This run uses the ASAP7 PDK with modified .lib files. The gates' delay, capacitance and power values were changed, so the results differ from those of the original ASAP7. The other PDK files (.lef, .gds, wire RC) are unchanged.

### src/rtl/rr_mux_arbiter_pkg.sv
// Shared types and helpers for the round-robin packet mux arbiter.
package rr_mux_arbiter_pkg;

  typedef enum logic {
    IDLE = 1'b0,
    BUSY = 1'b1
  } arb_state_e;

  // Wrapping increment of a requester index within [0, n).
  function automatic int unsigned next_idx(input int unsigned idx, input int unsigned n);
    return (idx + 32'd1 >= n) ? 32'd0 : idx + 32'd1;
  endfunction

endpackage

### src/rtl/rr_mux_arbiter_pick.sv
// Round-robin picker: first set request at or after ptr, wrapping at NUM_REQ-1.
module rr_pick #(
  parameter int unsigned NUM_REQ = 4,
  parameter int unsigned IDX_W   = (NUM_REQ > 1) ? $clog2(NUM_REQ) : 1
) (
  input  logic [NUM_REQ-1:0] req,
  input  logic [IDX_W-1:0]   ptr,
  output logic               found,
  output logic [IDX_W-1:0]   idx
);

  logic [NUM_REQ-1:0] rot;
  int unsigned        off;
  int unsigned        sum;

  // Rotate so ptr lands at bit 0, take the lowest set bit, then rotate back.
  always_comb begin
    rot   = NUM_REQ'({req, req} >> ptr);
    found = 1'b0;
    off   = 32'd0;
    for (int unsigned i = 0; i < NUM_REQ; i++) begin
      if (!found && rot[i]) begin
        found = 1'b1;
        off   = i;
      end
    end
    sum = 32'(ptr) + off;
    if (sum >= NUM_REQ) sum = sum - NUM_REQ;
    idx = IDX_W'(sum);
  end

endmodule

### src/rtl/rr_mux_arbiter.sv
// Round-robin arbiter that owns an N:1 beat mux for whole packets and drives
// a single registered valid/ready output stage.
module rr_mux_arbiter #(
  parameter  int unsigned NUM_REQ = 4,
  parameter  int unsigned DATA_W  = 8,
  localparam int unsigned IDX_W   = (NUM_REQ > 1) ? $clog2(NUM_REQ) : 1
) (
  input  logic                      clk,
  input  logic                      rst_n,
  input  logic [NUM_REQ-1:0]        req_valid,
  input  logic [NUM_REQ*DATA_W-1:0] req_data,
  input  logic [NUM_REQ-1:0]        req_last,
  output logic [NUM_REQ-1:0]        req_ready,
  output logic                      out_valid,
  output logic [DATA_W-1:0]         out_data,
  output logic                      out_last,
  input  logic                      out_ready,
  output logic                      grant_valid,
  output logic [IDX_W-1:0]          grant_idx
);

  import rr_mux_arbiter_pkg::*;

  arb_state_e        state_q, state_d;
  logic [IDX_W-1:0]  ptr_q, ptr_d;
  logic [IDX_W-1:0]  grant_idx_q, grant_idx_d;
  logic              grant_valid_q, grant_valid_d;
  logic              out_valid_q, out_valid_d;
  logic              out_last_q, out_last_d;
  logic [DATA_W-1:0] out_data_q, out_data_d;

  logic [DATA_W-1:0] beat [NUM_REQ];
  logic              pick_found;
  logic [IDX_W-1:0]  pick_idx;
  logic              accept_en;

  always_comb begin
    for (int unsigned i = 0; i < NUM_REQ; i++) begin
      beat[i] = req_data[i*DATA_W +: DATA_W];
    end
  end

  rr_pick #(
    .NUM_REQ (NUM_REQ),
    .IDX_W   (IDX_W)
  ) u_pick (
    .req   (req_valid),
    .ptr   (ptr_q),
    .found (pick_found),
    .idx   (pick_idx)
  );

  // Arbitration FSM, grant-owner handshake and output stage next-state.
  always_comb begin
    state_d       = state_q;
    ptr_d         = ptr_q;
    grant_idx_d   = grant_idx_q;
    grant_valid_d = grant_valid_q;
    out_valid_d   = out_valid_q;
    out_data_d    = out_data_q;
    out_last_d    = out_last_q;
    req_ready     = '0;
    accept_en     = !out_valid_q || out_ready;

    if (out_valid_q && out_ready) out_valid_d = 1'b0;

    case (state_q)
      IDLE: begin
        if (pick_found) begin
          grant_idx_d   = pick_idx;
          grant_valid_d = 1'b1;
          state_d       = BUSY;
        end
      end
      BUSY: begin
        req_ready[grant_idx_q] = accept_en;
        if (req_valid[grant_idx_q] && accept_en) begin
          out_valid_d = 1'b1;
          out_data_d  = beat[grant_idx_q];
          out_last_d  = req_last[grant_idx_q];
          // Last beat accepted: release the mux and advance fairness pointer.
          if (req_last[grant_idx_q]) begin
            state_d       = IDLE;
            grant_valid_d = 1'b0;
            ptr_d         = IDX_W'(next_idx(32'(grant_idx_q), NUM_REQ));
          end
        end
      end
      default: state_d = IDLE;
    endcase
  end

  always_ff @(posedge clk or negedge rst_n) begin
    if (!rst_n) begin
      state_q       <= IDLE;
      ptr_q         <= '0;
      grant_idx_q   <= '0;
      grant_valid_q <= 1'b0;
      out_valid_q   <= 1'b0;
      out_data_q    <= '0;
      out_last_q    <= 1'b0;
    end else begin
      state_q       <= state_d;
      ptr_q         <= ptr_d;
      grant_idx_q   <= grant_idx_d;
      grant_valid_q <= grant_valid_d;
      out_valid_q   <= out_valid_d;
      out_data_q    <= out_data_d;
      out_last_q    <= out_last_d;
    end
  end

  assign out_valid   = out_valid_q;
  assign out_data    = out_data_q;
  assign out_last    = out_last_q;
  assign grant_valid = grant_valid_q;
  assign grant_idx   = grant_idx_q;

  a_ready_onehot0 : assert property (@(posedge clk) disable iff (!rst_n) $onehot0(req_ready));
  a_out_stable    : assert property (@(posedge clk) disable iff (!rst_n)
                                     (out_valid_q && !out_ready) |=> $stable(out_data_q));
  a_grant_range   : assert property (@(posedge clk) disable iff (!rst_n) 32'(grant_idx_q) < NUM_REQ);

endmodule

### config.mk
export PLATFORM = asap7
export DESIGN_NAME = rr_mux_arbiter
export DESIGN_NICKNAME = d
export VERILOG_FILES = /design/src/rtl/rr_mux_arbiter_pkg.sv /design/src/rtl/rr_mux_arbiter_pick.sv /design/src/rtl/rr_mux_arbiter.sv
export SDC_FILE = /design/constraint.sdc
export NUM_CORES = 1
export LEC_CHECK = 0
export ABC_AREA = 1
export BUFFER_PORTS_ARGS = -buffer_cell BUFx2_ASAP7_75t_R
export CORE_MARGIN = 3
export CORE_UTILIZATION = 46
export CORNER = TC
export DETAILED_ROUTE_END_ITERATION = 10
export MAX_ROUTING_LAYER = M5
export PLACE_DENSITY = 0.81
export SYNTH_ARGS = -nofsm -noshare
export SYNTH_HDL_FRONTEND = slang
export SYNTH_SLANG_ARGS = --single-unit
export TC_NLDM_LIB_FILES = /design/modified/asap7sc7p5t_AO_RVT_TT_nldm_211120.lib /design/modified/asap7sc7p5t_INVBUF_RVT_TT_nldm_220122.lib /design/modified/asap7sc7p5t_OA_RVT_TT_nldm_211120.lib /design/modified/asap7sc7p5t_SIMPLE_RVT_TT_nldm_211120.lib /design/modified/asap7sc7p5t_SEQ_RVT_TT_nldm_220123.lib
### constraint.sdc
# times in ps, capacitances in fF
create_clock -name clk -period 240 [get_ports clk]
set_input_delay 48 -clock clk [delete_from_list [all_inputs] [get_ports clk]]
set_output_delay 48 -clock clk [all_outputs]
set_load 0.5 [all_outputs]
### asap7_excerpts/config.mk
# Excerpt of asap7/config.mk
# A value set with ?= is a default, which the design's own settings replace.
export DONT_USE_CELLS          = *x1p*_ASAP7* *xp*_ASAP7*
export DONT_USE_CELLS          += SDF* ICG*
export IO_PLACER_H             ?= M4
export IO_PLACER_V             ?= M5
export PLACE_DENSITY ?= 0.60
export MIN_ROUTING_LAYER       ?= M2
export MIN_CLK_ROUTING_LAYER   ?= M4
export MAX_ROUTING_LAYER       ?= M7
### asap7_excerpts/tech.lef
# Excerpt of asap7/lef/asap7_tech_1x_201209.lef
LAYER M1
  TYPE ROUTING ;
  DIRECTION VERTICAL ;
  PITCH 0.036 ;
  WIDTH 0.018 ;
END M1
LAYER M2
  TYPE ROUTING ;
  DIRECTION HORIZONTAL ;
  WIDTH 0.018 ;
  PITCH 0.045 0.036 ;
END M2
LAYER M3
  TYPE ROUTING ;
  DIRECTION VERTICAL ;
  PITCH 0.036 ;
  WIDTH 0.018 ;
END M3
LAYER M4
  TYPE ROUTING ;
  DIRECTION HORIZONTAL ;
  PITCH 0.048 ;
  WIDTH 0.024 ;
END M4
LAYER M5
  TYPE ROUTING ;
  DIRECTION VERTICAL ;
  PITCH 0.048 ;
  WIDTH 0.024 ;
END M5
LAYER M6
  TYPE ROUTING ;
  DIRECTION HORIZONTAL ;
  PITCH 0.064 ;
  WIDTH 0.032 ;
END M6
LAYER M7
  TYPE ROUTING ;
  DIRECTION VERTICAL ;
  PITCH 0.064 ;
  WIDTH 0.032 ;
  TYPE ROUTING ;
  DIRECTION VERTICAL ;
END M7
# Excerpt of asap7/lef/asap7sc7p5t_28_R_1x_220121a.lef
SITE asap7sc7p5t
  CLASS CORE ;
  SIZE 0.054 BY 0.270 ;
END asap7sc7p5t
### asap7_excerpts/setRC.tcl
# Excerpt of asap7/setRC.tcl
# kohm/um and fF/um, for estimates until the routed wires are extracted.
set_layer_rc -layer M2 -resistance 4.62311E-02 -capacitance 1.84542E-01
set_layer_rc -layer M3 -resistance 3.63251E-02 -capacitance 1.53955E-01
set_layer_rc -layer M4 -resistance 2.03083E-02 -capacitance 1.89434E-01
set_layer_rc -layer M5 -resistance 1.93005E-02 -capacitance 1.71593E-01
set_layer_rc -layer M6 -resistance 1.18619E-02 -capacitance 1.76146E-01
set_layer_rc -layer M7 -resistance 1.25311E-02 -capacitance 1.47030E-01
set_wire_rc -signal -resistance 3.23151E-02 -capacitance 1.73323E-01
set_wire_rc -clock -resistance 5.13971E-02 -capacitance 1.44549E-01
### asap7_excerpts/modified/cells.lib
/* Modified .lib (not the original ASAP7 values) */
/* An excerpt, not the whole library; the values are the modified ones that the flow read. It holds,
   for a selection of cell families, the type with the most instances after synthesis (run 1). Some
   cells of the worst setup path after synthesis (run 1) are included. Delay tables are given for
   some arcs of that path, cut to the rows and columns near its slews and loads. Of an arc's
   conditions, only those that set its delay on the path are kept. Further tables are examples, with
   their first few index points only. Units and nominal conditions, the same in each file, are given
   once. Other cells, attributes and tables are omitted. */
/* /design/modified/asap7sc7p5t_AO_RVT_TT_nldm_211120.lib (modified) */
library (asap7sc7p5t_AO_RVT_TT_nldm_211120) {
  delay_model : table_lookup;
  capacitive_load_unit (1,ff);
  leakage_power_unit : "1pW";
  time_unit : "1ps";
  voltage_unit : "1V";
  input_threshold_pct_fall : 50;
  input_threshold_pct_rise : 50;
  nom_voltage : 0.7;
  output_threshold_pct_fall : 50;
  output_threshold_pct_rise : 50;
  slew_lower_threshold_pct_fall : 10;
  slew_lower_threshold_pct_rise : 10;
  slew_upper_threshold_pct_fall : 90;
  slew_upper_threshold_pct_rise : 90;
  lu_table_template (delay_template_7x7_x1) {
    variable_1 : input_net_transition;
    variable_2 : total_output_net_capacitance;
  }
  cell (AO21x1_ASAP7_75t_R) {
    area : 0.08748;
    leakage_power () {
      value : 58.2398;
    }
    pin (Y) {
      direction : output;
      function : "(A1 * A2) + (B)";
      timing () {
        related_pin : "A1";
        timing_sense : positive_unate;
        timing_type : combinational;
        cell_rise (delay_template_7x7_x1) {
          index_1 ("5, 10");
          index_2 ("0.72, 1.44");
          values ( \
            "17.5016, 20.9368", \
            "18.6646, 22.098" \
          );
        }
      }
    }
    pin (A1) {
      direction : input;
      capacitance : 0.606067;
    }
    pin (A2) {
      direction : input;
      capacitance : 0.621322;
    }
    pin (B) {
      direction : input;
      capacitance : 0.622103;
    }
  }
}
/* /design/modified/asap7sc7p5t_INVBUF_RVT_TT_nldm_220122.lib (modified) */
library (asap7sc7p5t_INVBUF_RVT_TT_nldm_211120) {
  lu_table_template (delay_template_7x7_x1) {
    variable_1 : input_net_transition;
    variable_2 : total_output_net_capacitance;
  }
  power_lut_template (power_template_7x7_x1) {
    variable_1 : input_transition_time;
    variable_2 : total_output_net_capacitance;
  }
  cell (BUFx6f_ASAP7_75t_R) {
    area : 0.1458;
    leakage_power () {
      value : 196.451;
    }
    pin (Y) {
      direction : output;
      function : "A";
      timing () {
        related_pin : "A";
        timing_sense : positive_unate;
        timing_type : combinational;
        cell_rise (delay_template_7x7_x1) {
          index_1 ("5, 10, 20");
          index_2 ("2.88, 5.76, 11.52");
          values ( \
            "10.8698, 12.6617, 15.8085", \
            "12.1507, 13.9389, 17.0903", \
            "14.5969, 16.3778, 19.5161" \
          );
        }
      }
    }
    pin (A) {
      direction : input;
      capacitance : 1.58779;
    }
  }
  cell (INVx1_ASAP7_75t_R) {
    area : 0.04374;
    leakage_power () {
      value : 34.788;
    }
    pin (Y) {
      direction : output;
      function : "!A";
      internal_power () {
        related_pin : "A";
        rise_power (power_template_7x7_x1) {
          index_1 ("5, 10, 20");
          index_2 ("0.72, 1.44");
          values ( \
            "0.12036, 0.123509", \
            "0.115075, 0.118046", \
            "0.113221, 0.115099" \
          );
        }
      }
    }
    pin (A) {
      direction : input;
      capacitance : 0.855501;
    }
  }
  cell (INVx2_ASAP7_75t_R) {
    area : 0.05832;
    pin (Y) {
      direction : output;
      function : "!A";
      timing () {
        related_pin : "A";
        timing_sense : negative_unate;
        timing_type : combinational;
        cell_rise (delay_template_7x7_x1) {
          index_1 ("40, 80");
          index_2 ("2.88, 5.76, 11.52");
          values ( \
            "19.8827, 27.5331, 39.2042", \
            "26.9702, 37.7193, 53.3303" \
          );
        }
      }
    }
    pin (A) {
      direction : input;
      capacitance : 1.64608;
    }
  }
}
/* /design/modified/asap7sc7p5t_OA_RVT_TT_nldm_211120.lib (modified) */
library (asap7sc7p5t_OA_RVT_TT_nldm_211120) {
  lu_table_template (delay_template_7x7_x1) {
    variable_1 : input_net_transition;
    variable_2 : total_output_net_capacitance;
  }
  power_lut_template (power_template_7x7_x1) {
    variable_1 : input_transition_time;
    variable_2 : total_output_net_capacitance;
  }
  cell (OAI21x1_ASAP7_75t_R) {
    area : 0.11664;
    leakage_power () {
      value : 134.482;
    }
    pin (Y) {
      direction : output;
      function : "(!A1 * !A2) + (!B)";
      timing () {
        related_pin : "B";
        timing_sense : negative_unate;
        timing_type : combinational;
        when : "(!A1 * A2)";
        cell_rise (delay_template_7x7_x1) {
          index_1 ("10, 20, 40");
          index_2 ("0.72, 1.44");
          values ( \
            "5.92997, 7.19579", \
            "7.84711, 9.57567", \
            "10.4385, 12.9011" \
          );
        }
      }
      internal_power () {
        related_pin : "B";
        when : "(!A1 * A2)";
        rise_power (power_template_7x7_x1) {
          index_1 ("5, 10, 20");
          index_2 ("0.72, 1.44, 2.88");
          values ( \
            "0.353617, 0.357415, 0.363517", \
            "0.343316, 0.350195, 0.352695", \
            "0.33884, 0.340851, 0.348781" \
          );
        }
      }
    }
    pin (A1) {
      direction : input;
      capacitance : 1.14577;
    }
    pin (A2) {
      direction : input;
      capacitance : 0.981072;
    }
    pin (B) {
      direction : input;
      capacitance : 1.28821;
    }
  }
}
/* /design/modified/asap7sc7p5t_SIMPLE_RVT_TT_nldm_211120.lib (modified) */
library (asap7sc7p5t_SIMPLE_RVT_TT_nldm_211120) {
  lu_table_template (delay_template_7x7_x1) {
    variable_1 : input_net_transition;
    variable_2 : total_output_net_capacitance;
  }
  cell (AND2x2_ASAP7_75t_R) {
    area : 0.08748;
    leakage_power () {
      value : 80.8844;
    }
    pin (Y) {
      direction : output;
      function : "(A * B)";
    }
    pin (A) {
      direction : input;
      capacitance : 0.492993;
    }
    pin (B) {
      direction : input;
      capacitance : 0.536848;
    }
  }
  cell (AND4x1_ASAP7_75t_R) {
    area : 0.10206;
    pin (Y) {
      direction : output;
      function : "(A * B * C * D)";
      timing () {
        related_pin : "A";
        timing_sense : positive_unate;
        timing_type : combinational;
        cell_rise (delay_template_7x7_x1) {
          index_1 ("10, 20, 40");
          index_2 ("1.44, 2.88, 5.76");
          values ( \
            "22.8394, 27.8435, 36.6692", \
            "24.6979, 29.722, 38.5515", \
            "28.4699, 33.4978, 42.3668" \
          );
        }
      }
    }
    pin (A) {
      direction : input;
      capacitance : 0.606512;
    }
    pin (B) {
      direction : input;
      capacitance : 0.563571;
    }
    pin (C) {
      direction : input;
      capacitance : 0.56029;
    }
    pin (D) {
      direction : input;
      capacitance : 0.579135;
    }
  }
  cell (NAND2x1_ASAP7_75t_R) {
    area : 0.08748;
    leakage_power () {
      value : 83.9367;
    }
    pin (Y) {
      direction : output;
      function : "(!A) + (!B)";
      timing () {
        related_pin : "B";
        timing_sense : negative_unate;
        timing_type : combinational;
        cell_fall (delay_template_7x7_x1) {
          index_1 ("20, 40, 80");
          index_2 ("0.72, 1.44");
          values ( \
            "8.9899, 11.5357", \
            "11.3553, 14.8713", \
            "14.0634, 18.8214" \
          );
        }
      }
    }
    pin (A) {
      direction : input;
      capacitance : 1.0595;
    }
    pin (B) {
      direction : input;
      capacitance : 1.05965;
    }
  }
  cell (NOR2x1_ASAP7_75t_R) {
    area : 0.08748;
    leakage_power () {
      value : 51.6996;
    }
    pin (Y) {
      direction : output;
      function : "(!A * !B)";
      timing () {
        related_pin : "B";
        timing_sense : negative_unate;
        timing_type : combinational;
        cell_fall (delay_template_7x7_x1) {
          index_1 ("10, 20, 40");
          index_2 ("1.44, 2.88");
          values ( \
            "9.81044, 13.9781", \
            "12.609, 16.8869", \
            "16.6382, 22.2737" \
          );
        }
      }
    }
    pin (A) {
      direction : input;
      capacitance : 1.31178;
    }
    pin (B) {
      direction : input;
      capacitance : 1.33251;
    }
  }
  cell (OR3x1_ASAP7_75t_R) {
    area : 0.08748;
    leakage_power () {
      value : 96.8108;
    }
    pin (Y) {
      direction : output;
      function : "(A) + (B) + (C)";
      timing () {
        related_pin : "A";
        timing_sense : positive_unate;
        timing_type : combinational;
        cell_rise (delay_template_7x7_x1) {
          index_1 ("5, 10");
          index_2 ("0.72, 1.44, 2.88");
          values ( \
            "11.0429, 13.5829, 18.41", \
            "12.4337, 14.969, 19.8036" \
          );
        }
      }
    }
    pin (A) {
      direction : input;
      capacitance : 0.703896;
    }
    pin (B) {
      direction : input;
      capacitance : 0.658144;
    }
    pin (C) {
      direction : input;
      capacitance : 0.658484;
    }
  }
  cell (TIEHIx1_ASAP7_75t_R) {
    area : 0.04374;
    leakage_power () {
      value : 0.850528;
    }
    pin (H) {
      direction : output;
      function : "1";
    }
  }
  cell (XOR2x2_ASAP7_75t_R) {
    area : 0.16038;
    leakage_power () {
      value : 186.65;
    }
    pin (Y) {
      direction : output;
      function : "(A * !B) + (!A * B)";
      timing () {
        related_pin : "A";
        timing_sense : positive_unate;
        timing_type : combinational;
        when : "!B";
        cell_rise (delay_template_7x7_x1) {
          index_1 ("5, 10");
          index_2 ("1.44, 2.88, 5.76");
          values ( \
            "17.6939, 20.6948, 25.8377", \
            "18.6205, 21.6193, 26.7621" \
          );
        }
      }
    }
    pin (A) {
      direction : input;
      capacitance : 0.865587;
    }
    pin (B) {
      direction : input;
      capacitance : 0.913709;
    }
  }
}
/* /design/modified/asap7sc7p5t_SEQ_RVT_TT_nldm_220123.lib (modified) */
library (asap7sc7p5t_SEQ_RVT_TT_nldm_220123) {
  lu_table_template (delay_template_7x7) {
    variable_1 : input_net_transition;
    variable_2 : total_output_net_capacitance;
  }
  power_lut_template (passive_power_template_7x1) {
    variable_1 : input_transition_time;
  }
  cell (DFFASRHQNx1_ASAP7_75t_R) {
    area : 0.37908;
    leakage_power () {
      value : 271.242;
    }
    pin (QN) {
      direction : output;
      function : "IQN";
      timing () {
        related_pin : "CLK";
        timing_sense : non_unate;
        timing_type : rising_edge;
        cell_fall (delay_template_7x7) {
          index_1 ("5, 10, 20");
          index_2 ("5.76, 11.52");
          values ( \
            "59.6775, 75.6724", \
            "60.9571, 76.9556", \
            "63.4459, 79.4457" \
          );
        }
      }
    }
    pin (CLK) {
      direction : input;
      capacitance : 0.611027;
      internal_power () {
        when : "(!D * !RESETN * !SETN * !QN)";
        rise_power (passive_power_template_7x1) {
          index_1 ("5, 10, 20");
          values ( \
            "0.232302, 0.229774, 0.225528" \
          );
        }
      }
    }
    pin (D) {
      direction : input;
      capacitance : 0.741416;
    }
    pin (RESETN) {
      direction : input;
      capacitance : 0.976523;
    }
    pin (SETN) {
      direction : input;
      capacitance : 1.42487;
    }
    ff (IQN,IQNN) {
      clear : "!SETN";
      clocked_on : "CLK";
      next_state : "!D";
      preset : "!RESETN";
    }
  }
}
Results with the modified .lib:
# Yosys cells after proc, flatten, opt, wreduce, memory -nomap -nowiden
# Cells that the tools add are included.
totals:
  reg_bits: 16
  out_inout_bits: 17
  elab_cells: 67
  input_bits: 43
classes:
  order_cmp: 5
  n_addsub: 3
  n_eq_ne: 3
  shift: 1
  mux: 30
  reduce_logical: 15
  bitwise_logic: 3
op_table:
  columns: ["operator", "n"]
  rows:
  - ["1-bit 2-to-1 mux", 17]
  - ["8-bit binary-select mux with 2-bit select", 1]
  - ["8-bit 2-to-1 mux", 2]
  - ["3-bit greater-or-equal comparator, second input constant", 3]
  - ["2-bit 2-to-1 mux", 4]
  - ["8-bit by 2-bit right shift with 4-bit output", 1]
  - ["1-bit logical AND", 6]
  - ["3-bit AND reduction", 2]
  - ["4-bit AND", 1]
  - ["1-bit binary-select mux with 2-bit select", 2]
  - ["1-bit zero test", 4]
  - ["4-bit 2-to-1 mux", 1]
  - ["2-bit by 1-bit != test with 1-bit output, second input constant", 2]
  - ["1-bit one-hot mux with 2 select lines", 2]
  - ["2-bit AND reduction", 2]
  - ["2-bit by 1-bit adder with 3-bit output, second input constant", 1]
  - ["2-bit by 2-bit adder with 3-bit output", 1]
  - ["2-bit by 3-bit less-than comparator with 1-bit output, second input constant", 1]
  - ["2-bit inverter with 3-bit output", 1]
  - ["1-bit demux with 2-bit select", 1]
  - ["2-bit by 1-bit greater-or-equal comparator with 1-bit output, second input constant", 1]
  - ["2-bit != test, second input constant", 1]
  - ["2-bit by 1-bit subtractor with 2-bit output, second input constant", 1]
  - ["1-bit logical OR", 1]
  - ["1-bit inverter", 1]

# Longest topological paths before layout
# Gate-level depths: netlist (run 1).
logic_depth:
  word_depth: 14
  mapped_depth: 9
  depth_no_buf: 9

# Hierarchy
# Synthesis (run 1) repeated with hierarchy kept, for this count alone.
hier_totals:
  hier_cells: 199
  hier_area_um2: 24.028
modules_own_cells:
  columns: ["mod", "seq_area_each_um2", "area_per_inst_um2", "cells_per_inst", "instances"]
  rows:
  - ["rr_mux_arbiter", 6.065, 18.896, 153, 1]
  - ["rr_pick", 0.000, 5.132, 46, 1]

# Worst setup path before layout (run 1)
# OpenSTA, ideal clock, no wires.
synth_timing:
  path_kind: "reg2reg"
  startpoint: "reg ptr_q[1]"
  endpoint: "reg grant_idx_q[0], in the netlist grant_idx[0]"
  t_arrival_ps: 223.2
  setup_ps: 18.3
  t_required_ps: 221.7
  stages_incl_launch_ff: 9
  n_path_buf: 0
  period_less_slack_ps: 241.5
  path_slack_ps: -1.5
  cell_sequence: "DFFASRHQNx1 INVx2 OAI21x1 NAND2x1 AND4x1 NOR2x1 INVx1 NAND2x1 OAI21x1"
synth_via:
  elab_chain_len: 14
  word_cells_on_any_way: 19
  classes_between: "add/sub (2); order compare (1); shift (1); mux (8); reduce/logical (7)"
synth_rtl:
  columns: ["element", "line_no", "rtl"]
  rows:
  - ["from (decl)", "rr_mux_arbiter.sv:25", "logic [IDX_W-1:0] ptr_q, ptr_d;"]
  - ["from (signal assigned)", "rr_mux_arbiter.sv:104", "ptr_q <= ptr_d;"]
  - ["8-bit by 2-bit right shift with 4-bit output", "rr_mux_arbiter_pick.sv:18", "rot = NUM_REQ'({req, req} >> ptr);"]
  - ["1-bit 2-to-1 mux", "rr_mux_arbiter_pick.sv:22", "if (!found && rot[i]) begin"]
  - ["1-bit zero test", "rr_mux_arbiter_pick.sv:22", null]
  - ["1-bit logical AND", "rr_mux_arbiter_pick.sv:22", null]
  - ["1-bit 2-to-1 mux", "rr_mux_arbiter_pick.sv:22", null]
  - ["1-bit zero test", "rr_mux_arbiter_pick.sv:22", null]
  - ["1-bit logical AND", "rr_mux_arbiter_pick.sv:22", null]
  - ["1-bit 2-to-1 mux", "rr_mux_arbiter_pick.sv:22", null]
  - ["1-bit zero test", "rr_mux_arbiter_pick.sv:22", null]
  - ["1-bit logical AND", "rr_mux_arbiter_pick.sv:22", null]
  - ["2-bit 2-to-1 mux", "rr_mux_arbiter_pick.sv:22", null]
  - ["2-bit by 2-bit adder with 3-bit output", "rr_mux_arbiter_pick.sv:27", "sum = 32'(ptr) + off;"]
  - ["3-bit greater-or-equal comparator / 2-bit by 1-bit subtractor with 2-bit output (equally long branches)", "rr_mux_arbiter_pick.sv:28", "if (sum >= NUM_REQ) sum = sum - NUM_REQ;"]
  - ["2-bit 2-to-1 mux", "rr_mux_arbiter_pick.sv:28", null]
  - ["to (signal assigned)", "rr_mux_arbiter.sv:105", "grant_idx_q <= grant_idx_d;"]
  - ["to (decl)", "rr_mux_arbiter.sv:26", "logic [IDX_W-1:0] grant_idx_q, grant_idx_d;"]
# Parallel ways exist; a longest one is shown, timed or not.
# A chain may end at the register's enable or synchronous reset.

# Worst setup path in the final report (run 1)
layout_timing:
  startpoint: "reg ptr_q[0]"
  endpoint: "reg grant_idx_q[1], in the netlist grant_idx[1]"
# Same word-level chain as after synthesis.

# The excerpt's cells in the synthesized netlist (run 1)
synth_cell_usage:
  columns: ["cell", "n", "total_area_um2"]
  rows:
  - ["INVx1", 49, 2.143]
  - ["OAI21x1", 18, 2.100]
  - ["DFFASRHQNx1", 16, 6.065]
  - ["AND2x2", 13, 1.137]
  - ["NAND2x1", 13, 1.137]
  - ["NOR2x1", 9, 0.787]
  - ["OR3x1", 8, 0.700]
  - ["AO21x1", 5, 0.437]
  - ["XOR2x2", 2, 0.321]
  - ["BUFx6f", 2, 0.292]
  - ["INVx2", 2, 0.117]
  - ["AND4x1", 1, 0.102]
  - ["TIEHIx1", 1, 0.044]
  - ["types not in the excerpt (15)", 40, 4.972]
  - ["all cells", 179, 20.354]

# Slew, load and delay along the worst setup path after synthesis (run 1)
# OpenSTA, ideal clock, no wires.
synth_path_start:
  path_kind: "reg2reg"
  launch_clock_arrival_ps: 0.0
synth_path_arcs:
  columns: ["cell", "arc", "edges", "input_slew_ps", "load_fF", "arc_delay_ps"]
  rows:
  - ["DFFASRHQNx1", "CLK -> QN", "rise -> fall", 0.0, 6.80, 61.3]
  - ["INVx2", "A -> Y", "fall -> rise", 46.5, 7.34, 32.6]
  - ["OAI21x1", "B -> Y", "rise -> fall", 40.7, 1.02, 13.7]
  - ["NAND2x1", "A -> Y", "fall -> rise", 15.0, 3.45, 22.0]
  - ["AND4x1", "A -> Y", "rise -> rise", 32.9, 2.38, 30.4]
  - ["NOR2x1", "B -> Y", "rise -> fall", 20.9, 2.14, 14.9]
  - ["INVx1", "A -> Y", "fall -> rise", 18.1, 4.55, 26.7]
  - ["NAND2x1", "B -> Y", "rise -> fall", 42.3, 1.29, 14.3]
  - ["OAI21x1", "B -> Y", "fall -> rise", 16.8, 0.74, 7.3]
synth_capture:
  t_arrival_ps: 223.2
  t_required_ps: 221.7
  path_slack_ps: -1.5

Results with the modified .lib:
==> flow_metrics.env, run 1 <==
export IMPL_status="finished, final reports clean"
export IMPL_r2r_end="grant_idx[1]"
export IMPL_synth_distinct_cells=28
export IMPL_clk_pin_slew_ps=26
export IMPL_fin_nets=304
export IMPL_maxCapViolCount=0
export IMPL_track_usage=0.0562
export IMPL_cts_tree="done"
export IMPL_reg2reg_depth=8
export IMPL_wirelength_um=564
export IMPL_reg2reg_from="ptr_q[0]"
export IMPL_synth_cells=179
export IMPL_grt_pass1_vias=1693
export IMPL_rsz0062_at_grt="no"
export IMPL_htreeDepth=1
export IMPL_crit_required_ps=265
export IMPL_rows=23
export IMPL_ios=60
export IMPL_dr_first_iter_drc_count=50
export IMPL_min_path_type="in -> async"
export IMPL_clock_sinks=16
export IMPL_postRouteAntennaNets=0
export IMPL_die_area_um2=160
export IMPL_leakage_uw=0.0141
export IMPL_place_port_buffers=59
export IMPL_area_growth_pct=34.0
export IMPL_core_um2=40.9
export IMPL_fmax_ghz=4.29
export IMPL_syn_avg_cell_area_um2=0.114
export IMPL_holdBufCountCts=0
export IMPL_die_y_um=12.7
export IMPL_slew_headroom=0.779
export IMPL_cts_buffers=3
export IMPL_drc=0
export IMPL_hold_viol_final=0
export IMPL_synth_main_ff_cell="DFFASRHQNx1"
export IMPL_grtUsagem3=0.0752
export IMPL_num_vias=1721
export IMPL_worstSetupEndpointType="flop"
export IMPL_period_share=0.972
export IMPL_synth_compound_area_frac=0.297
export IMPL_crit_type="reg -> reg"
export IMPL_fin_cells=306
export IMPL_grt_start_max_net_pins=17
export IMPL_synth_xor_area_share=0.0158
export IMPL_clk_insertion_delay_late_ps=35
export IMPL_synth_simple_area_share=0.219
export IMPL_synth_async_sr_flop_share=1.00
export IMPL_drt_vias_per_instance=5.62
export IMPL_syn_area_um2=20.4
export IMPL_busiest_layer="M2"
export IMPL_place_congestion=0.550
export IMPL_hpwlAfterDp_um=496
export IMPL_worst_pin_slew_ps=70.8
export IMPL_start_util=0.498
export IMPL_pwr_density_cell_nw_per_um2=29800
export IMPL_crit_arrival_ps=258
export IMPL_use_m4=0.0229
export IMPL_clockBufferDepth=2
export IMPL_synth_seq_cells=16
export IMPL_r2r_slack_ps=7
export IMPL_layout_min_cycle_time_ps=233
export IMPL_dp_cells=302
export IMPL_n_antenna_cell=0
export IMPL_synthAdderAreaFrac=0
export IMPL_drtPass1Iterations=4
export IMPL_fin_tns_setup_ps=0
export IMPL_grt_pass1_wl_um=880
export IMPL_yosys_warnings=1
export IMPL_overflow=0
export IMPL_final_max_slew_violation_count=0
export IMPL_start_kind="flop"
export IMPL_global_route_usage_m2=0.0810
export IMPL_finalSetupViolations=0
export IMPL_layout_drive_gt1_share=0.446
export IMPL_die_x_um=12.7
export IMPL_seq_area_frac_synth=0.298
export IMPL_clock_skew_ps=2.87
export IMPL_cp_max_fo=9
export IMPL_synth_comb_area_leader="compound AO/OA/AOI/OAI gates"
export IMPL_cts_root_buf="BUFx2"
export IMPL_wl_per_cell_um=1.84
export IMPL_ir_worst_vdd_mv=8.78
-- cells by family after synthesis --
family / count (synthesis)
buffers and inverters: 61
flip-flops: 16
AND/OR/NAND/NOR: 48
XOR/XNOR: 2
other: 1
AO/OA/AOI/OAI: 51
-- cell usage after synthesis, drive strengths merged (2+ instances only) --
library cell	number	area, µm²
OAI21	18	2.10
AND2	13	1.14
XOR2	2	0.321
OAI22	9	1.31
BUF	6	0.787
NAND2	15	1.43
OA21	10	1.02
DFFASRHQN	16	6.07
AO21	6	0.539
NOR2	10	0.933
OA211	2	0.233
OR3	8	0.700
OA22	5	0.729
INV	55	2.62
-- stage by stage --
step           worst slack [ps]  utilization  hold slack (ps)  cell area [µm²]  power (µW)
6_report                   6.66        0.666             18.7             27.3         813
3_5_place_dp               7.36        0.655             43.2             26.8         761
2_1_floorplan              3.00            -             32.3             21.0         654
3_3_place_gp               12.6        0.655             43.5             26.8         755
5_1_grt                  0.0593        0.666             17.7             27.3         851
4_1_cts                    2.16        0.664             18.9             27.2         818
-- area by class of cell --
class | instances | area, µm²
multi-input combinational | 101 | 10.9
timing repair buffer | 68 | 5.23
inverter | 55 | 2.64
clock buffer | 4 | 0.394
tie | 16 | 0.700
fill | 239 | 13.6
tap | 46 | 1.34
sequential | 16 | 6.07
-- routing by layer --
layer / share of wire / wire length (µm) / vias up
M2: 0.33 / 185 / 858
M4: 0.12 / 69 / 48
M6: 0 / 0 / 0
M1: - / - / 698
M5: 0.14 / 81 / 0
M7: 0 / 0 / -
M3: 0.40 / 228 / 117
-- placed cells by master (no fill, tap or decap), types with 3 or more instances in the layout --
cell type     n
BUFx2        62
INVx1        48
OAI21x1      18
DFFASRHQNx1  16
TIEHIx1      16
AND2x2       13
NAND2x1      12
OA21x2       10
NOR2x1        9
OAI22x1       9
OR3x1         8
BUFx3         6
AO21x1        5
OA22x2        5
INVx2         3
NAND2x2       3
-- timing repair --
item,in CTS,in global routing
setup buffers,0,0
gates resized for setup,0,2
endpoints found under the setup margin,0,1
-- registers in the layout, indices dropped and copies added (netlist names) --
signal	cells
grant_valid	1
ptr_q	2
grant_idx	2
state_q	1
out_valid	1
out_last	1
out_data	8
-- how the worst max path moves through the flow --
| stage | startpoint | endpoint | slack [ps] | cells past startpoint |
|---|---|---|---|---|
| 2_1_floorplan | grant_idx[0] | out_data[4] | 3 | 9 |
| 3_3_place_gp | ptr_q[0] | grant_idx[0] | 13 | 8 |
| 3_5_place_dp | ptr_q[0] | grant_idx[0] | 7 | 8 |
| 4_1_cts | grant_idx[0] | req_ready[3] | 2 | 6 |
| 5_1_grt | ptr_q[0] | grant_idx[1] | 0.06 | 8 |
| 6_report | ptr_q[0] | grant_idx[1] | 7 | 8 |
-- report_power, final --
group	leakage (µW)	switching, µW	internal, µW
combinational	0.0111	332	269
sequential	0.00273	31.9	125
clock	0.000213	32.2	23.4
total	0.0141	396	417
-- critical path: stages, from the launching register on --
cell	delay [ps]
DFFASRHQNx1	72
NOR2x1	25
OAI21x1	11
NAND2x1	23
AND4x1	32
NOR2x1	18
INVx2	20
NAND2x1	13
OAI21x1	7
No activity file was read; power rests on OpenSTA's default activity.
==> run 2, diff against run 1 <==
Settings changed: CORE_ASPECT_RATIO set to 0.7, GPL_ROUTABILITY_DRIVEN set to 0.
Results with the modified .lib:
==> flow_metrics.env, run 2 (synthesized netlist as in run 1, its figures left out) <==
export IMPL_status="finished, final reports clean"
export IMPL_num_vias=1734
export IMPL_slew_headroom=0.791
export IMPL_hold_viol_final=0
export IMPL_fin_nets=308
export IMPL_finalSetupViolations=0
export IMPL_crit_arrival_ps=257
export IMPL_period_share=0.976
export IMPL_core_um2=40.4
export IMPL_stdcell_area_um2=27.3
export IMPL_maxCapViolCount=0
export IMPL_wl_per_cell_um=1.88
export IMPL_pwr_density_cell_nw_per_um2=30200
export IMPL_clockBufferDepth=2
export IMPL_leakage_uw=0.0142
export IMPL_grt_pass1_vias=1607
export IMPL_holdWs_ps=19.0
export IMPL_start_util=0.503
export IMPL_min_path_type="in -> async"
export IMPL_place_area_um2=26.6
export IMPL_n_antenna_cell=0
export IMPL_die_y_um=11.6
export IMPL_crit_type="reg -> reg"
export IMPL_fin_tns_setup_ps=0
export IMPL_cp_max_fo=12
export IMPL_layout_min_cycle_time_ps=234
export IMPL_clk_pin_slew_ps=27
export IMPL_postRouteAntennaNets=0
export IMPL_crit_required_ps=263
export IMPL_reg2reg_depth=8
export IMPL_clock_sinks=16
export IMPL_reg2reg_from="grant_idx[0]"
export IMPL_final_max_slew_violation_count=0
export IMPL_drc=0
export IMPL_track_usage=0.0546
export IMPL_setup_worst_path_start="grant_idx[0]"
export IMPL_drt_vias_per_instance=5.74
export IMPL_rows=19
export IMPL_ios=60
export IMPL_fin_cells=302
export IMPL_grt_start_max_net_pins=17
export IMPL_worst_pin_slew_ps=66.8
export IMPL_clock_skew_ps=3.14
export IMPL_cts_root_buf="BUFx2"
export IMPL_hpwlAfterDp_um=507
export IMPL_r2r_end="out_data[0]"
export IMPL_largest_register_ffs=8
export IMPL_layout_common_cells="BUFx2, INVx1, OAI21x1, DFFASRHQNx1, TIEHIx1"
export IMPL_area_growth_pct=34.2
export IMPL_start_kind="flop"
export IMPL_worstSetupEndpointType="flop"
export IMPL_grt_pass1_wl_um=852
export IMPL_ir_worst_vdd_mv=10.4
export IMPL_layout_drive_gt1_share=0.451
export IMPL_fill_cells=231
export IMPL_wl_m3_um=209
export IMPL_place_port_buffers=59
export IMPL_cts_tree="done"
export IMPL_wirelength_um=568
export IMPL_postLayoutCoreUtil=0.676
export IMPL_crit_end="out_data[0]"
export IMPL_wl_m2_um=182
export IMPL_fmax_ghz=4.27
export IMPL_cts_buffers=3
export IMPL_clk_insertion_delay_late_ps=35
export IMPL_holdBufCountCts=0
export IMPL_dp_cells=295
export IMPL_drtPass1Iterations=2
export IMPL_dr_wl_m4_um=112
export IMPL_overflow=0
export IMPL_r2r_slack_ps=6
export IMPL_dr_first_iter_drc_count=38
export IMPL_route_top_layer_used="M5"
export IMPL_die_area_um2=161
export IMPL_die_x_um=14.0
export IMPL_htreeDepth=1
export IMPL_rsz0062_at_grt="no"
export IMPL_layout_commonest_cell="BUFx2"
[run 2: changes by cell type in the layout (fill, tap and decap cells not counted), sizes merged]
cell  previous run  this run
BUF             72        76
[run 2: where the power goes]
group	leakage [µW]	switching [µW]	internal, µW
Combinational	0.0113	342	279
Sequential	0.00273	24.9	125
Clock	0.000213	31.8	23.4
Total	0.0142	398	428
[run 2: worst max-delay path, cell delays in order, from the launching register on]
cell and delay [ps]:
DFFASRHQNx1 44, BUFx3 22, INVx6 13, NAND2x1 20, OA22x2 21, AO21x2 41
INVx5 23, NAND2x1 16, OA21x2 17
[run 2: layout make-up]
| type | count | area (µm²) | share of cell area |
|---|---|---|---|
| multi-input cells | 101 | 10.8 | 0.396 |
| flip-flops and latches | 16 | 6.07 | 0.222 |
| repair buffers | 72 | 5.58 | 0.204 |
| inverters | 55 | 2.64 | 0.0966 |
| well taps | 38 | 1.11 | 0.0406 |
| tie cells | 16 | 0.700 | 0.0256 |
| clock buffers | 4 | 0.394 | 0.0144 |
[run 2: per-stage QoR]
stage | setup slack, ps | total power, µW
2_1_floorplan | 3.00 | 654
3_3_place_gp | 13.7 | 754
3_5_place_dp | 10.2 | 761
4_1_cts | 3.75 | 817
5_1_grt | 1.04 | 862
6_report | 5.85 | 826
[run 2: worst min-delay path by stage]
| stage | start | depth (start not counted) | endpoint |
|---|---|---|---|
| after floorplan | rst_n | 0 | grant_idx[0] |
| after global placement | out_last | 1 | out_last |
| after detailed placement | out_last | 1 | out_last |
| after CTS | rst_n | 1 | grant_valid |
| after global routing | rst_n | 1 | grant_idx[1] |
| final | rst_n | 1 | out_data[1] |
[run 2: repair_timing]
| item | in CTS | in global routing |
|---|---|---|
| resized for setup | 0 | 1 |
| setup buffers | 0 | 3 |
| setup endpoints to repair | 0 | 2 |
[run 2: routing by layer]
layer | track usage | vias up
M4 | 0.0392 | 37
M6 | - | 0
M3 | 0.0635 | 117
M5 | 0.0268 | 0
M7 | - | -
M1 | - | 706
M2 | 0.0814 | 874
==> run 3, diff against run 2 <==
Settings changed: BUFFER_PORTS_ARGS -buffer_cell BUFx2_ASAP7_75t_R to -buffer_cell BUFx4_ASAP7_75t_R.
Results with the modified .lib:
==> flow_metrics.env, run 3 (synthesized netlist as in run 1, its figures left out) <==
export IMPL_clk_pin_slew_ps=26
export IMPL_fill_cells=244
export IMPL_start_util=0.503
export IMPL_grt_pass1_wl_um=877
export IMPL_clockBufferDepth=2
export IMPL_drc=0
export IMPL_grt_pass1_vias=1651
export IMPL_slew_headroom=0.826
export IMPL_layout_min_cycle_time_ps=236
export IMPL_period_share=0.983
export IMPL_power_frac_seq=0.176
export IMPL_leakage_uw=0.0157
export IMPL_drt_vias_per_instance=5.60
export IMPL_die_y_um=11.6
export IMPL_swShare=0.466
export IMPL_largest_register_ffs=8
export IMPL_dp_cells=296
export IMPL_status="finished, final reports clean"
export IMPL_final_max_slew_violation_count=0
export IMPL_use_m4=0.0382
export IMPL_finalSetupViolations=0
export IMPL_die_x_um=14.0
export IMPL_start_kind="flop"
export IMPL_pwr_density_cell_nw_per_um2=29400
export IMPL_p_sw_uw=397
export IMPL_layout_commonest_cell="BUFx4"
export IMPL_p_clk_frac=0.064
export IMPL_area_growth_pct=42.5
export IMPL_cts_root_buf="BUFx2"
export IMPL_track_usage=0.0556
export IMPL_die_area_um2=161
export IMPL_place_port_buffers=59
export IMPL_layout_drive_gt1_share=0.452
export IMPL_htreeDepth=1
export IMPL_wirelength_um=559
export IMPL_rsz0062_at_grt="yes"
export IMPL_core_um2=40.4
export IMPL_clock_sinks=16
export IMPL_maxCapViolCount=0
export IMPL_ios=60
export IMPL_clk_insertion_delay_late_ps=35
export IMPL_worst_pin_slew_ps=55.8
export IMPL_num_vias=1687
export IMPL_p_comb_frac=0.759
export IMPL_ir_worst_vdd_mv=8.93
export IMPL_n_antenna_cell=0
export IMPL_cts_buffers=3
export IMPL_postRouteAntennaNets=0
export IMPL_intPower_uw=455
export IMPL_cp_max_fo=10
export IMPL_overflow=0
export IMPL_power_uw=852
export IMPL_cts_tree="done"
export IMPL_clock_skew_ps=3.05
export IMPL_min_path_type="in -> async"
export IMPL_fin_nets=307
export IMPL_global_route_usage_m2=0.0848
export IMPL_wl_per_cell_um=1.86
export IMPL_dr_first_iter_drc_count=46
export IMPL_busiest_layer="M2"
export IMPL_layout_common_cells="BUFx4, INVx1, OAI21x1, DFFASRHQNx1, TIEHIx1"
export IMPL_worstSetupEndpointType="output port"
export IMPL_fmax_ghz=4.24
export IMPL_rows=19
export IMPL_fin_cells=301
export IMPL_grt_start_max_net_pins=17
export IMPL_hold_viol_final=0
export IMPL_crit_required_ps=192
export IMPL_hpwlAfterDp_um=506
export IMPL_grtUsagem3=0.0634
export IMPL_drtPass1Iterations=4
export IMPL_crit_arrival_ps=188
export IMPL_crit_type="reg -> out"
run 3: cell count changes in the layout (fill, tap and decap cells not counted), sizes merged:
| cell | delta |
|---|---|
| BUF | -1 |
run 3: worst max-delay path, cell delays in order, from the launching register on:
cell and delay, ps:
DFFASRHQNx1 44, BUFx3 22, INVx6 13, NAND2x1 19, BUFx6f 20, NOR2x1 11, BUFx4 20
run 3: final timing paths:
path | slack (ps) | depth (start not counted) | startpoint | end
setup / recovery | 4 | 6 | grant_idx[0] | req_ready[3]
hold / removal | 15 | 1 | rst_n | grant_valid
setup reg to reg | 5 | 8 | grant_idx[0] | out_data[0]
hold reg to reg | 42 | 1 | out_last | out_last
max in group asynchronous | 211 | 1 | rst_n | out_data[2]
min in group clk | 42 | 1 | out_last | out_last
run 3: per-layer routing:
metal	vias to the layer above	wire [µm]
M3	109	199
M1	704	-
M2	839	192
M7	-	0
M4	35	107
M6	0	0
M5	0	59
run 3: layout make-up:
type                    count  area (µm²)  share of cell area
clock buffers               4       0.394              0.0136
flip-flops and latches     16        6.07               0.209
inverters                  55        2.64              0.0910
well taps                  38        1.11              0.0382
tie cells                  16       0.700              0.0241
repair buffers             71        7.22               0.249
multi-input cells         101        10.9               0.375
run 3: power groups by stage:
stage	clock network, µW	logic (µW)	registers (µW)
after CTS	55.9	634	158
after floorplan	0	489	165
after global routing	57.9	681	152
after global placement	0	629	160
final	54.7	647	150
after detailed placement	0	631	160
run 3: metrics by stage:
step	area [µm²]	util	TNS [ps]	hold slack [ps]	worst slack, ps
after floorplan	21.0	-	0	32.3	3.00
after global placement	28.4	0.702	0	43.2	11.2
after detailed placement	28.4	0.702	0	43.9	9.73
after CTS	28.8	0.712	0	14.8	0.673
after global routing	29.0	0.717	-0.764	13.9	-0.764
final	29.0	0.717	0	14.8	4.14
run 3: what timing repair did:
action / 4_1_cts / 5_1_grt
hold buffers: 0 / 0
hold endpoints to repair: 0 / 0
resized for setup: 0 / 2
endpoints found under the setup margin: 0 / 3
setup buffers: 0 / 1
